Note: the PDK is modified. The flow below ran on IHP SG13G2 with a modified .lib file, in which the cells' delays, pin capacitances and power were randomly rescaled. The results are therefore not those of the original IHP SG13G2. The other PDK files (.lef, .gds, wire RC) are unchanged.

$ cat src/rtl/rf_writeback.sv
// Write-side front end of the register file: arbitrates ALU and buffered load results onto the
// single write port and tracks which registers still have a write in flight.
module rf_writeback #(
  parameter int unsigned DATA_W    = 28,
  parameter int unsigned ADDR_W    = 4,
  parameter int unsigned MEM_DEPTH = 4,
  localparam int unsigned NumRegs  = 2 ** ADDR_W,
  localparam int unsigned PtrW     = $clog2(MEM_DEPTH),
  localparam int unsigned LevelW   = PtrW + 1
) (
  input  logic              clk_i,
  input  logic              rst_ni,
  input  logic              alu_valid_i,
  output logic              alu_ready_o,
  input  logic [ADDR_W-1:0] alu_dest_i,
  input  logic [DATA_W-1:0] alu_data_i,
  input  logic              mem_valid_i,
  output logic              mem_ready_o,
  input  logic [ADDR_W-1:0] mem_dest_i,
  input  logic [DATA_W-1:0] mem_data_i,
  input  logic              iss_valid_i,
  input  logic [ADDR_W-1:0] iss_dest_i,
  output logic [NumRegs-1:0] busy_o,
  output logic [LevelW-1:0] mem_level_o,
  output logic              rf_wen_o,
  output logic [ADDR_W-1:0] rf_dest_sel_o,
  output logic [DATA_W-1:0] rf_data_in_o
);

  logic [ADDR_W-1:0]  fifo_dest_q [MEM_DEPTH];
  logic [DATA_W-1:0]  fifo_data_q [MEM_DEPTH];
  logic [PtrW-1:0]    wr_ptr_q, wr_ptr_d, rd_ptr_q, rd_ptr_d;
  logic [LevelW-1:0]  level_q, level_d;
  logic               prefer_mem_q, prefer_mem_d;
  logic [NumRegs-1:0] busy_q, busy_d;
  logic               rf_wen_q, rf_wen_d;
  logic [ADDR_W-1:0]  rf_dest_q, rf_dest_d;
  logic [DATA_W-1:0]  rf_data_q, rf_data_d;

  logic push, grant_alu, grant_mem, mem_cand;
  logic [ADDR_W-1:0] win_dest;
  logic [DATA_W-1:0] win_data;

  assign mem_ready_o = rst_ni & (level_q != LevelW'(MEM_DEPTH));
  assign push        = mem_valid_i & mem_ready_o;
  assign mem_cand    = (level_q != '0);

  // Round-robin: on contention the source not granted last wins.
  assign grant_alu   = alu_valid_i & (~mem_cand | ~prefer_mem_q);
  assign grant_mem   = mem_cand & (~alu_valid_i | prefer_mem_q);
  assign alu_ready_o = rst_ni & grant_alu;

  assign win_dest = grant_alu ? alu_dest_i : fifo_dest_q[rd_ptr_q];
  assign win_data = grant_alu ? alu_data_i : fifo_data_q[rd_ptr_q];

  always_comb begin
    wr_ptr_d     = wr_ptr_q;
    rd_ptr_d     = rd_ptr_q;
    level_d      = level_q;
    prefer_mem_d = prefer_mem_q;
    rf_wen_d     = 1'b0;
    rf_dest_d    = rf_dest_q;
    rf_data_d    = rf_data_q;
    if (push) wr_ptr_d = wr_ptr_q + PtrW'(1);
    if (grant_mem) rd_ptr_d = rd_ptr_q + PtrW'(1);
    level_d = level_q + LevelW'(push) - LevelW'(grant_mem);
    if (grant_alu) begin
      prefer_mem_d = 1'b1;
    end else if (grant_mem) begin
      prefer_mem_d = 1'b0;
    end
    if (grant_alu | grant_mem) begin
      rf_wen_d  = (win_dest != '0);
      rf_dest_d = win_dest;
      rf_data_d = win_data;
    end
  end

  // Clear on the edge after the write lands; a new reservation of the same register wins.
  always_comb begin
    busy_d = busy_q;
    if (rf_wen_q) busy_d[rf_dest_q] = 1'b0;
    if (iss_valid_i && (iss_dest_i != '0)) busy_d[iss_dest_i] = 1'b1;
    busy_d[0] = 1'b0;
  end

  always_ff @(posedge clk_i or negedge rst_ni) begin
    if (!rst_ni) begin
      wr_ptr_q     <= '0;
      rd_ptr_q     <= '0;
      level_q      <= '0;
      prefer_mem_q <= 1'b0;
      busy_q       <= '0;
      rf_wen_q     <= 1'b0;
      rf_dest_q    <= '0;
      rf_data_q    <= '0;
    end else begin
      wr_ptr_q     <= wr_ptr_d;
      rd_ptr_q     <= rd_ptr_d;
      level_q      <= level_d;
      prefer_mem_q <= prefer_mem_d;
      busy_q       <= busy_d;
      rf_wen_q     <= rf_wen_d;
      rf_dest_q    <= rf_dest_d;
      rf_data_q    <= rf_data_d;
    end
  end

  always_ff @(posedge clk_i) begin
    if (push) begin
      fifo_dest_q[wr_ptr_q] <= mem_dest_i;
      fifo_data_q[wr_ptr_q] <= mem_data_i;
    end
  end

  assign busy_o        = busy_q;
  assign mem_level_o   = level_q;
  assign rf_wen_o      = rf_wen_q;
  assign rf_dest_sel_o = rf_dest_q;
  assign rf_data_in_o  = rf_data_q;

endmodule

$ cat config.mk
export PLATFORM = ihp-sg13g2
export DESIGN_NAME = rf_writeback
export DESIGN_NICKNAME = d
export VERILOG_FILES = /design/src/rtl/rf_writeback.sv
export SDC_FILE = /design/constraint.sdc
export NUM_CORES = 1
export LEC_CHECK = 0
export BUFFER_PORTS_ARGS = -buffer_cell sg13g2_buf_4
export CAP_MARGIN = 25
export CORE_MARGIN = 22
export CORE_UTILIZATION = 30
export DETAILED_ROUTE_END_ITERATION = 6
export GPL_ROUTABILITY_DRIVEN = 0
export LIB_FILES = /design/modified/sg13g2_stdcell_typ_1p20V_25C.lib
export SYNTH_ARGS = -nofsm -noshare
export SYNTH_HDL_FRONTEND = slang
export SYNTH_SLANG_ARGS = --single-unit
$ cat constraint.sdc
create_clock -name clk_i -period 1.8 [get_ports clk_i]
set_input_delay 0.36 -clock clk_i [delete_from_list [all_inputs] [get_ports clk_i]]
set_output_delay 0.36 -clock clk_i [all_outputs]
set_load 0.02 [all_outputs]
$ cat ihp-sg13g2_excerpts/config.mk
# Excerpt of ihp-sg13g2/config.mk
# A value set with ?= is a default, which the design's own settings replace.
export DONT_USE_CELLS += \
sg13g2_lgcp_1 \
sg13g2_sighold \
sg13g2_slgcp_1 \
sg13g2_dfrbp_2
export IO_PLACER_V ?= Metal2
export IO_PLACER_H ?= Metal3
export CORE_MARGIN ?= 17.5
export PLACE_DENSITY ?= 0.65
export MIN_ROUTING_LAYER    ?= Metal2
export MAX_ROUTING_LAYER    ?= Metal5
$ cat ihp-sg13g2_excerpts/tech.lef
# Excerpt of ihp-sg13g2/lef/sg13g2_tech.lef
LAYER Metal2
  TYPE ROUTING ;
  DIRECTION VERTICAL ;
  PITCH 0.48 ;
  WIDTH 0.20 ;
END Metal2
LAYER Metal3
  TYPE ROUTING ;
  DIRECTION HORIZONTAL ;
  PITCH 0.42 ;
  WIDTH 0.20 ;
END Metal3
LAYER Metal4
  TYPE ROUTING ;
  DIRECTION VERTICAL ;
  PITCH 0.48 ;
  WIDTH 0.20 ;
END Metal4
LAYER Metal5
  TYPE ROUTING ;
  DIRECTION HORIZONTAL ;
  PITCH 0.42 ;
  WIDTH 0.20 ;
END Metal5
# Excerpt of ihp-sg13g2/lef/sg13g2_stdcell.lef
SITE CoreSite
  CLASS CORE ;
  SIZE 0.48 BY 3.78 ;
END CoreSite
$ cat ihp-sg13g2_excerpts/setRC.tcl
# Excerpt of ihp-sg13g2/setRC.tcl
# Resistance in kohm and capacitance in pF, per um of wire. Final timing uses extracted values instead.
set_layer_rc -layer Metal2 -resistance 2.53519E-03 -capacitance 1.69121E-04
set_layer_rc -layer Metal3 -resistance 1.54329E-03 -capacitance 1.82832E-04
set_layer_rc -layer Metal4 -resistance 6.31424E-04 -capacitance 1.66454E-04
set_layer_rc -layer Metal5 -resistance 6.84051E-04 -capacitance 8.57431E-05
set_wire_rc -signal -resistance 2.07259E-03 -capacitance 1.73072E-04
set_wire_rc -clock -resistance 2.48603E-03 -capacitance 1.44812E-04
$ cat ihp-sg13g2_excerpts/modified/cells.lib
/* modified .lib: these are not the original PDK's values */
/* An excerpt, not the whole library; the values are the modified ones that the flow read. It holds,
   for a selection of cell families, the type with the most total area after synthesis. Some cells
   of the worst setup path after synthesis are included. Some of that path's arcs have their delay
   table, with only the index points near the path's slews and loads. Where several tables fit an
   arc's edges, the slowest sets its delay; tables that set no delay on this path are left out.
   Further tables are examples, with their first few index points only. Other cells, attributes and
   tables are omitted. */
/* /design/modified/sg13g2_stdcell_typ_1p20V_25C.lib (modified) */
library (sg13g2_stdcell_typ_1p20V_25C) {
  delay_model : table_lookup;
  capacitive_load_unit (1,pf);
  leakage_power_unit : "1pW";
  time_unit : "1ns";
  voltage_unit : "1V";
  input_threshold_pct_fall : 50;
  input_threshold_pct_rise : 50;
  nom_voltage : 1.2;
  output_threshold_pct_fall : 50;
  output_threshold_pct_rise : 50;
  slew_lower_threshold_pct_fall : 20;
  slew_lower_threshold_pct_rise : 20;
  slew_upper_threshold_pct_fall : 80;
  slew_upper_threshold_pct_rise : 80;
  power_lut_template (POWER_7x7ds1) {
    variable_1 : input_transition_time;
    variable_2 : total_output_net_capacitance;
  }
  lu_table_template (TIMING_DELAY_7x7ds1) {
    variable_1 : input_net_transition;
    variable_2 : total_output_net_capacitance;
  }
  power_lut_template (passive_POWER_7x1ds1) {
    variable_1 : input_transition_time;
  }
  cell (sg13g2_a21oi_2) {
    area : 14.5152;
    cell_leakage_power : 263.288;
    pin (Y) {
      direction : "output";
      function : "!((A1*A2)+B1)";
      timing () {
        related_pin : "A2";
        timing_sense : negative_unate;
        timing_type : combinational;
        cell_rise (TIMING_DELAY_7x7ds1) {
          index_1 ("0.0186, 0.0966, 0.174");
          index_2 ("0.001, 0.0468");
          values ( \
            "0.0530352, 0.193152", \
            "0.0816905, 0.22761", \
            "0.0983165, 0.256559" \
          );
        }
      }
    }
    pin (A1) {
      direction : "input";
      capacitance : 0.00523174;
    }
    pin (A2) {
      direction : "input";
      capacitance : 0.00547225;
    }
    pin (B1) {
      direction : "input";
      capacitance : 0.0050761;
    }
  }
  cell (sg13g2_and2_2) {
    area : 10.8864;
    cell_leakage_power : 237.662;
    pin (X) {
      direction : "output";
      function : "(A*B)";
      timing () {
        related_pin : "B";
        timing_sense : positive_unate;
        timing_type : combinational;
        cell_rise (TIMING_DELAY_7x7ds1) {
          index_1 ("0.0966, 0.174");
          index_2 ("0.001, 0.0468");
          values ( \
            "0.145183, 0.240219", \
            "0.174976, 0.272135" \
          );
        }
      }
    }
    pin (A) {
      direction : "input";
      capacitance : 0.00228478;
    }
    pin (B) {
      direction : "input";
      capacitance : 0.0022979;
    }
  }
  cell (sg13g2_buf_16) {
    area : 45.36;
    cell_leakage_power : 1163.73;
    pin (X) {
      direction : "output";
      function : "A";
      internal_power () {
        related_pin : "A";
        rise_power (POWER_7x7ds1) {
          index_1 ("0.0186, 0.0966, 0.174");
          index_2 ("0.001, 0.3744");
          values ( \
            "0.0813047, 0.0904787", \
            "0.0800262, 0.0863937", \
            "0.0813286, 0.0849983" \
          );
        }
      }
    }
    pin (A) {
      direction : "input";
      capacitance : 0.0197779;
    }
  }
  cell (sg13g2_buf_8) {
    area : 23.5872;
    pin (X) {
      direction : "output";
      function : "A";
      timing () {
        related_pin : "A";
        timing_sense : positive_unate;
        timing_type : combinational;
        cell_rise (TIMING_DELAY_7x7ds1) {
          index_1 ("0.0186, 0.0966");
          index_2 ("0.001, 0.1872");
          values ( \
            "0.0838056, 0.193066", \
            "0.140518, 0.251543" \
          );
        }
      }
    }
    pin (A) {
      direction : "input";
      capacitance : 0.0099363;
    }
  }
  cell (sg13g2_dfrbpq_1) {
    area : 48.9888;
    cell_leakage_power : 576.883;
    pin (Q) {
      direction : "output";
      function : "IQ";
      timing () {
        related_pin : "CLK";
        timing_sense : non_unate;
        timing_type : rising_edge;
        cell_rise (TIMING_DELAY_7x7ds1) {
          index_1 ("0.0186, 0.0966");
          index_2 ("0.0234, 0.039, 0.0648, 0.108");
          values ( \
            "0.292454, 0.349631, 0.444499, 0.602295", \
            "0.342807, 0.400137, 0.494533, 0.652432" \
          );
        }
      }
    }
    pin (CLK) {
      direction : "input";
      capacitance : 0.00249271;
      internal_power () {
        rise_power (passive_POWER_7x1ds1) {
          index_1 ("0.0186, 0.0966, 0.174");
          values ( \
            "0.0184482, 0.017803, 0.0178471" \
          );
        }
      }
    }
    pin (D) {
      direction : "input";
      capacitance : 0.00127766;
    }
    pin (RESET_B) {
      direction : "input";
      capacitance : 0.00457799;
    }
    ff (IQ,IQN) {
      clear : "RESET_B'";
      clocked_on : "CLK";
      next_state : "D";
    }
  }
  cell (sg13g2_inv_1) {
    area : 5.4432;
    cell_leakage_power : 83.1642;
    pin (Y) {
      direction : "output";
      function : "!(A)";
      timing () {
        related_pin : "A";
        timing_sense : negative_unate;
        timing_type : combinational;
        cell_rise (TIMING_DELAY_7x7ds1) {
          index_1 ("0.0186, 0.0966, 0.174");
          index_2 ("0.001, 0.0234, 0.039");
          values ( \
            "0.0292019, 0.120554, 0.181955", \
            "0.0565634, 0.180878, 0.244726", \
            "0.0702322, 0.228663, 0.299957" \
          );
        }
      }
    }
    pin (A) {
      direction : "input";
      capacitance : 0.00283878;
    }
  }
  cell (sg13g2_mux2_1) {
    area : 18.144;
    cell_leakage_power : 391.679;
    pin (X) {
      direction : "output";
      function : "(!S*A0)+(S*A1)";
      timing () {
        related_pin : "S";
        timing_sense : negative_unate;
        timing_type : combinational;
        when : "(A0 * !A1)";
        cell_rise (TIMING_DELAY_7x7ds1) {
          index_1 ("0.0186, 0.0966, 0.174");
          index_2 ("0.001, 0.0234, 0.039");
          values ( \
            "0.13983, 0.223613, 0.276469", \
            "0.180124, 0.264033, 0.316906", \
            "0.205183, 0.289061, 0.341838" \
          );
        }
      }
      internal_power () {
        related_pin : "S";
        rise_power (POWER_7x7ds1) {
          index_1 ("0.0186, 0.0966, 0.174");
          index_2 ("0.001, 0.0234");
          values ( \
            "0.0137967, 0.0143752", \
            "0.0136579, 0.014207", \
            "0.0136104, 0.014052" \
          );
        }
      }
    }
    pin (A0) {
      direction : "input";
      capacitance : 0.00300299;
    }
    pin (A1) {
      direction : "input";
      capacitance : 0.00311538;
    }
    pin (S) {
      direction : "input";
      capacitance : 0.00545433;
    }
  }
  cell (sg13g2_nand2b_1) {
    area : 9.072;
    cell_leakage_power : 122.187;
    pin (Y) {
      direction : "output";
      function : "!(!A_N*B)";
    }
    pin (A_N) {
      direction : "input";
      capacitance : 0.00192827;
    }
    pin (B) {
      direction : "input";
      capacitance : 0.00260182;
    }
  }
  cell (sg13g2_nand3b_1) {
    area : 12.7008;
    pin (Y) {
      direction : "output";
      function : "!(!A_N*B*C)";
      timing () {
        related_pin : "C";
        timing_sense : negative_unate;
        timing_type : combinational;
        cell_fall (TIMING_DELAY_7x7ds1) {
          index_1 ("0.0186, 0.0966, 0.174");
          index_2 ("0.001, 0.0234");
          values ( \
            "0.0837262, 0.272872", \
            "0.118458, 0.315462", \
            "0.141683, 0.351709" \
          );
        }
      }
    }
    pin (A_N) {
      direction : "input";
      capacitance : 0.0019114;
    }
    pin (B) {
      direction : "input";
      capacitance : 0.00255686;
    }
    pin (C) {
      direction : "input";
      capacitance : 0.00257126;
    }
  }
  cell (sg13g2_nor2_2) {
    area : 10.8864;
    pin (Y) {
      direction : "output";
      function : "!(A+B)";
      timing () {
        related_pin : "A";
        timing_sense : negative_unate;
        timing_type : combinational;
        cell_fall (TIMING_DELAY_7x7ds1) {
          index_1 ("0.0966, 0.174, 0.3294, 0.6408");
          index_2 ("0.001, 0.0234");
          values ( \
            "0.043512, 0.0818497", \
            "0.0561491, 0.106611", \
            "0.0731088, 0.142879", \
            "0.0959073, 0.194474" \
          );
        }
      }
    }
    pin (A) {
      direction : "input";
      capacitance : 0.00615152;
    }
    pin (B) {
      direction : "input";
      capacitance : 0.00594058;
    }
  }
  cell (sg13g2_nor2b_1) {
    area : 9.072;
    cell_leakage_power : 110.719;
    pin (Y) {
      direction : "output";
      function : "!(A+!B_N)";
    }
    pin (A) {
      direction : "input";
      capacitance : 0.00309889;
    }
    pin (B_N) {
      direction : "input";
      capacitance : 0.00240189;
    }
  }
  cell (sg13g2_o21ai_1) {
    area : 9.072;
    cell_leakage_power : 98.7792;
    pin (Y) {
      direction : "output";
      function : "!((A1+A2)*B1)";
      timing () {
        related_pin : "A1";
        timing_sense : negative_unate;
        timing_type : combinational;
        cell_rise (TIMING_DELAY_7x7ds1) {
          index_1 ("0.0186, 0.0966, 0.174");
          index_2 ("0.001, 0.0234");
          values ( \
            "0.0661731, 0.221391", \
            "0.0943948, 0.253472", \
            "0.112745, 0.280927" \
          );
        }
      }
    }
    pin (A1) {
      direction : "input";
      capacitance : 0.003911;
    }
    pin (A2) {
      direction : "input";
      capacitance : 0.0038751;
    }
    pin (B1) {
      direction : "input";
      capacitance : 0.00372317;
    }
  }
  cell (sg13g2_or2_1) {
    area : 9.072;
    cell_leakage_power : 101.108;
    pin (X) {
      direction : "output";
      function : "(A+B)";
      timing () {
        related_pin : "A";
        timing_sense : positive_unate;
        timing_type : combinational;
        cell_rise (TIMING_DELAY_7x7ds1) {
          index_1 ("0.0186, 0.0966");
          index_2 ("0.001, 0.0234");
          values ( \
            "0.0597487, 0.129681", \
            "0.0991422, 0.16963" \
          );
        }
      }
    }
    pin (A) {
      direction : "input";
      capacitance : 0.00195031;
    }
    pin (B) {
      direction : "input";
      capacitance : 0.00181472;
    }
  }
  cell (sg13g2_tiehi) {
    area : 7.2576;
    cell_leakage_power : 80.7119;
    pin (L_HI) {
      direction : "output";
      function : "1";
    }
  }
  cell (sg13g2_xnor2_1) {
    area : 14.5152;
    cell_leakage_power : 138.285;
    pin (Y) {
      direction : "output";
      function : "!(A^B)";
      timing () {
        related_pin : "A";
        timing_sense : non_unate;
        timing_type : combinational;
        cell_rise (TIMING_DELAY_7x7ds1) {
          index_1 ("0.0186, 0.0966, 0.174");
          index_2 ("0.001, 0.0234, 0.039");
          values ( \
            "0.0516763, 0.177094, 0.26253", \
            "0.0778409, 0.207654, 0.293435", \
            "0.0940948, 0.234049, 0.320571" \
          );
        }
      }
    }
    pin (A) {
      direction : "input";
      capacitance : 0.00505961;
    }
    pin (B) {
      direction : "input";
      capacitance : 0.00457948;
    }
  }
}
The following results are with the modified .lib, not the original.
Cells and area after synthesis, for the excerpt's cell types
- instances and area (cell ; count ; area of all instances (µm²)):
    dfrbpq_1 ; 184 ; 9013.9
    mux2_1 ; 193 ; 3501.8
    buf_16 ; 9 ; 408.2
    o21ai_1 ; 32 ; 290.3
    buf_8 ; 4 ; 94.3
    xnor2_1 ; 6 ; 87.1
    nand2b_1 ; 7 ; 63.5
    nand3b_1 ; 4 ; 50.8
    nor2b_1 ; 3 ; 27.2
    or2_1 ; 2 ; 18.1
    a21oi_2 ; 1 ; 14.5
    and2_2 ; 1 ; 10.9
    inv_1 ; 2 ; 10.9
    nor2_2 ; 1 ; 10.9
    tiehi ; 1 ; 7.3
    other types (16) ; 81 ; 1700.1
    all cells ; 531 ; 15309.9

Slew, load and delay along the worst setup path after synthesis
No wires, ideal clock.
- kind: reg2reg
- launch clock arrival: 0.0000 ns
- arc by arc (cell ; pins ; edges ; input slew (ns) ; load (pF) ; arc delay (ns) ; output arrival (ns)):
    dfrbpq_1 ; CLK->Q ; rise->rise ; 0.0000 ; 0.0400 ; 0.3412 ; 0.3412
    nor2_2 ; A->Y ; rise->fall ; 0.2238 ; 0.0054 ; 0.0727 ; 0.4139
    a21oi_2 ; A2->Y ; fall->rise ; 0.0484 ; 0.0250 ; 0.1386 ; 0.5525
    and2_2 ; B->X ; rise->rise ; 0.1345 ; 0.0101 ; 0.1789 ; 0.7314
    buf_8 ; A->X ; rise->rise ; 0.0505 ; 0.0198 ; 0.1182 ; 0.8495
    nand3b_1 ; C->Y ; rise->fall ; 0.0374 ; 0.0041 ; 0.1186 ; 0.9681
    buf_4 ; A->X ; fall->fall ; 0.0982 ; 0.0692 ; 0.2226 ; 1.1907
    buf_16 ; A->X ; fall->fall ; 0.1008 ; 0.0540 ; 0.1667 ; 1.3574
    mux2_1 ; S->X ; fall->rise ; 0.0430 ; 0.0013 ; 0.1534 ; 1.5109
- arrival: 1.5109 ns
- required time: 1.6420 ns
- slack: 0.1312 ns

The following results are with the modified .lib, not the original.
==> summary.md <==
| Metric | Value |
|---|---|
| Critical path arrival | `1490 ps` |
| Final setup margin | `-51.6 ps` |
| Worst-skew pair later-pin latency | `640 ps` |
| Syn Area/Cell | `28.8 um2` |
| Pre-CTS setup slack | `-21.7 ps` |
| TritonRoute pass-1 iters | `4` |
| Routed Antenna Nets | `0` |
| Peak Freq | `540 MHz` |
| DP Wirelength | `22.4 mm` |
| Total Die Area | `72800 um2` |
| Failing checks | `fanout limit, setup timing` |
| Worst Setup End Kind | `output pin` |
| Final setup fails | `1` |
| Post-Syn Instances | `531` |
| CTS tree | `built` |
| Yosys cell types | `31` |
| Nets | `969` |
| Final Instance Count excl. Fillers | `902` |
| # Taps | `0` |
| Global route overflow | `0` |
| Row count | `59` |
| Gr usage total | `0.0535` |
| Largest net degree at the start of global routing | `17` |
| CP Class | `reg -> out` |
| Pins Over Slew Limit | `0` |
| Synth top area cells | `dfrbpq_1 (59%), mux2_1 (23%), mux4_1 (8.0%), buf_16 (2.7%), o21ai_1 (1.9%)` |
| Antenna cells | `0` |
| Area Overhead vs Synth | `32.7%` |
| Hold EP | `wr_ptr_q[0]` |
| Share of the synthesized area in the top cell type | `0.589` |
| Hold Path Stages | `3` |
| Vias in the first global route | `5707` |
| Register area share after synthesis | `0.589` |
| CTS HTree Levels | `5` |
| I/O Pins | `127` |
| P per Cell Area | `1260 nW/um2` |
| Top FF cell, synth | `dfrbpq_1` |
| Ratio of cells with drive above 1 in the final layout | `0.246` |
| Via count | `5013` |
| Vias per inst | `5.56` |
| Hold path startpoint | `mem_valid_i` |
| R2R depth | `8` |
| Worst IR Drop VDD | `8.78 mV` |
| Iteration-0 DRC Markers | `119` |
| Routed wl Metal4 | `109 um` |
| Synth Cell Area | `15300 um2` |
| Post-route setup TNS | `-51.6 ps` |
| Top cells by count, synth | `mux2_1 (193), dfrbpq_1 (184), mux4_1 (32), o21ai_1 (32)` |
| Total CTS buffers | `49` |
| R2r setup slk | `40 ps` |
| Status | `finished, violations left` |
| Synth Register Bits | `184` |
| Fin crit share | `1.03` |
| CP Launch Type | `flop` |
| Cells after DPL | `802` |
| Clock slew at reported path FFs | `40 ps` |
| Uppermost layer routed | `Metal4` |
| Worst Tran Pin Value | `384 ps` |
| Worst Path Required | `1440 ps` |
| Worst slew margin | `0.847` |
| Ys Warns | `1` |
| Clock Path Buffers | `3` |
| RSZ-0062 raised after global routing | `true` |
| Die X | `270 um` |
| Hold Slack | `46.0 ps` |
| DRC viols | `0` |
| Metal3 routed WL | `13.7 mm` |
| Root buffer cell | `buf_8` |
| Die Y | `270 um` |
| WL final | `29.3 mm` |
| Max-cap violations | `0` |
| P_leak | `2770 nW` |
| First-pass GRT wire length | `43.6 mm` |
| Fillers | `2945` |
| Routed WL per cell | `32.5 um` |
| Top-count cell post-synth | `mux2_1` |
| Crit path time final | `1850 ps` |
| Peak fanout along the critical path | `3` |
| Final Hold Viols | `0` |
| Worst min path class | `in -> reg` |
| Final Core Density | `0.404` |
| Reg2reg end | `rf_wen_o` |
| Fin Clk Skew | `6.41 ps` |
| Origin of the critical flop-to-flop path | `mem_level_o[2]` |
| Core box area | `50300 um2` |
| Initial Util | `0.304` |
| Max-fanout violation count | `1` |
| Metal2 wire length | `15.5 mm` |
| CTS Sinks | `184` |
| Yosys top cell by area | `dfrbpq_1` |
| Initial antenna violation count | `0` |
| Port bufs | `125` |
## flip-flops by register name, summed over array words and instances (netlist names), 2 cells and up
register	count
fifo_data_q	112
rf_data_in_o	28
fifo_dest_q	16
busy_o	15
rf_dest_sel_o	4
mem_level_o	3
rd_ptr_q	2
wr_ptr_q	2
## through the flow
step | instance area (um2) | power (W)
final | 20300 | 0.0255
after global placement | 18100 | 0.0212
after global routing | 20300 | 0.0263
after floorplan | 16200 | 0.0195
after detailed placement | 18100 | 0.0213
after CTS | 20300 | 0.0257
## area by class of cell
| class | instances | area (um2) | share of cell area |
|---|---|---|---|
| repair buffers | 226 | 3270 | 0.161 |
| multi-input cells | 303 | 5500 | 0.271 |
| tie cells | 129 | 936 | 0.0461 |
| flip-flops and latches | 184 | 9020 | 0.444 |
| clock buffers | 57 | 1560 | 0.0769 |
| inverters | 3 | 18.1 | 0.000893 |
## timing repair
action                                  CTS  global route
endpoints found under the setup margin    2            24
hold endpoints to repair                127             0
setup buffers                             7             5
pin swaps                                 2             1
hold buffers                             33             0
resized for setup                         6             4
## critical path, stage by stage (launching register included)
cell and delay, ps:
dfrbpq_2 270, nor3_2 110, o21ai_1 120, buf_8 160
nor2_2 70, buf_8 140
## report_power, final
part | internal, W | switching (W) | total (W)
Clock | 0.00301 | 0.00132 | 0.00433
Combinational | 0.00454 | 0.00187 | 0.00641
Sequential | 0.0139 | 0.000823 | 0.0148
## how the worst max path moves through the flow
stage	from	end	slack [ps]	cells past startpoint
finish	mem_level_o[0]	alu_ready_o	-50	5
global route	mem_level_o[0]	alu_ready_o	-170	5
CTS	mem_level_o[0]	alu_ready_o	-110	5
detailed placement	rst_ni	mem_level_o[2]	-20	6
global placement	rst_ni	mem_level_o[2]	-20	6
floorplan	mem_level_o[1]	fifo_data_q[2][0]	130	8
## cells by family (layout without fill, tap and decap cells)
logic type      count (synthesis)  in the layout  synth area share
buf+inv                        42            286            0.0518
xor+xnor                        8              8           0.00758
simple gates                   36             36            0.0220
compound gates                 34             34            0.0205
mux                           225            225             0.308
flops                         184            184             0.589
other cells                     2            129          0.000948
## routing by layer
layer	GRT usage	up-vias
Metal5	0	-
Metal4	0	0
Metal3	0.0919	22
Metal1	-	2735
Metal2	0.125	2256
## cell usage in the layout (no fill, tap or decap), drive strengths merged
cell type and count:
buf 250, or2 2, nor3 2, nor2b 3
nor4 1, xor2 2, xnor2 6, nand2 7
tiehi 128, and2 2, nand4 1, o21ai 32
nor2 4, dfrbpq 184, a21oi 2, dlygate4sd3 33
mux4 32, inv 3, nand2b 7, nand3 3
nand3b 4, tielo 1, mux2 193
(Power assumes the default switching activity.)
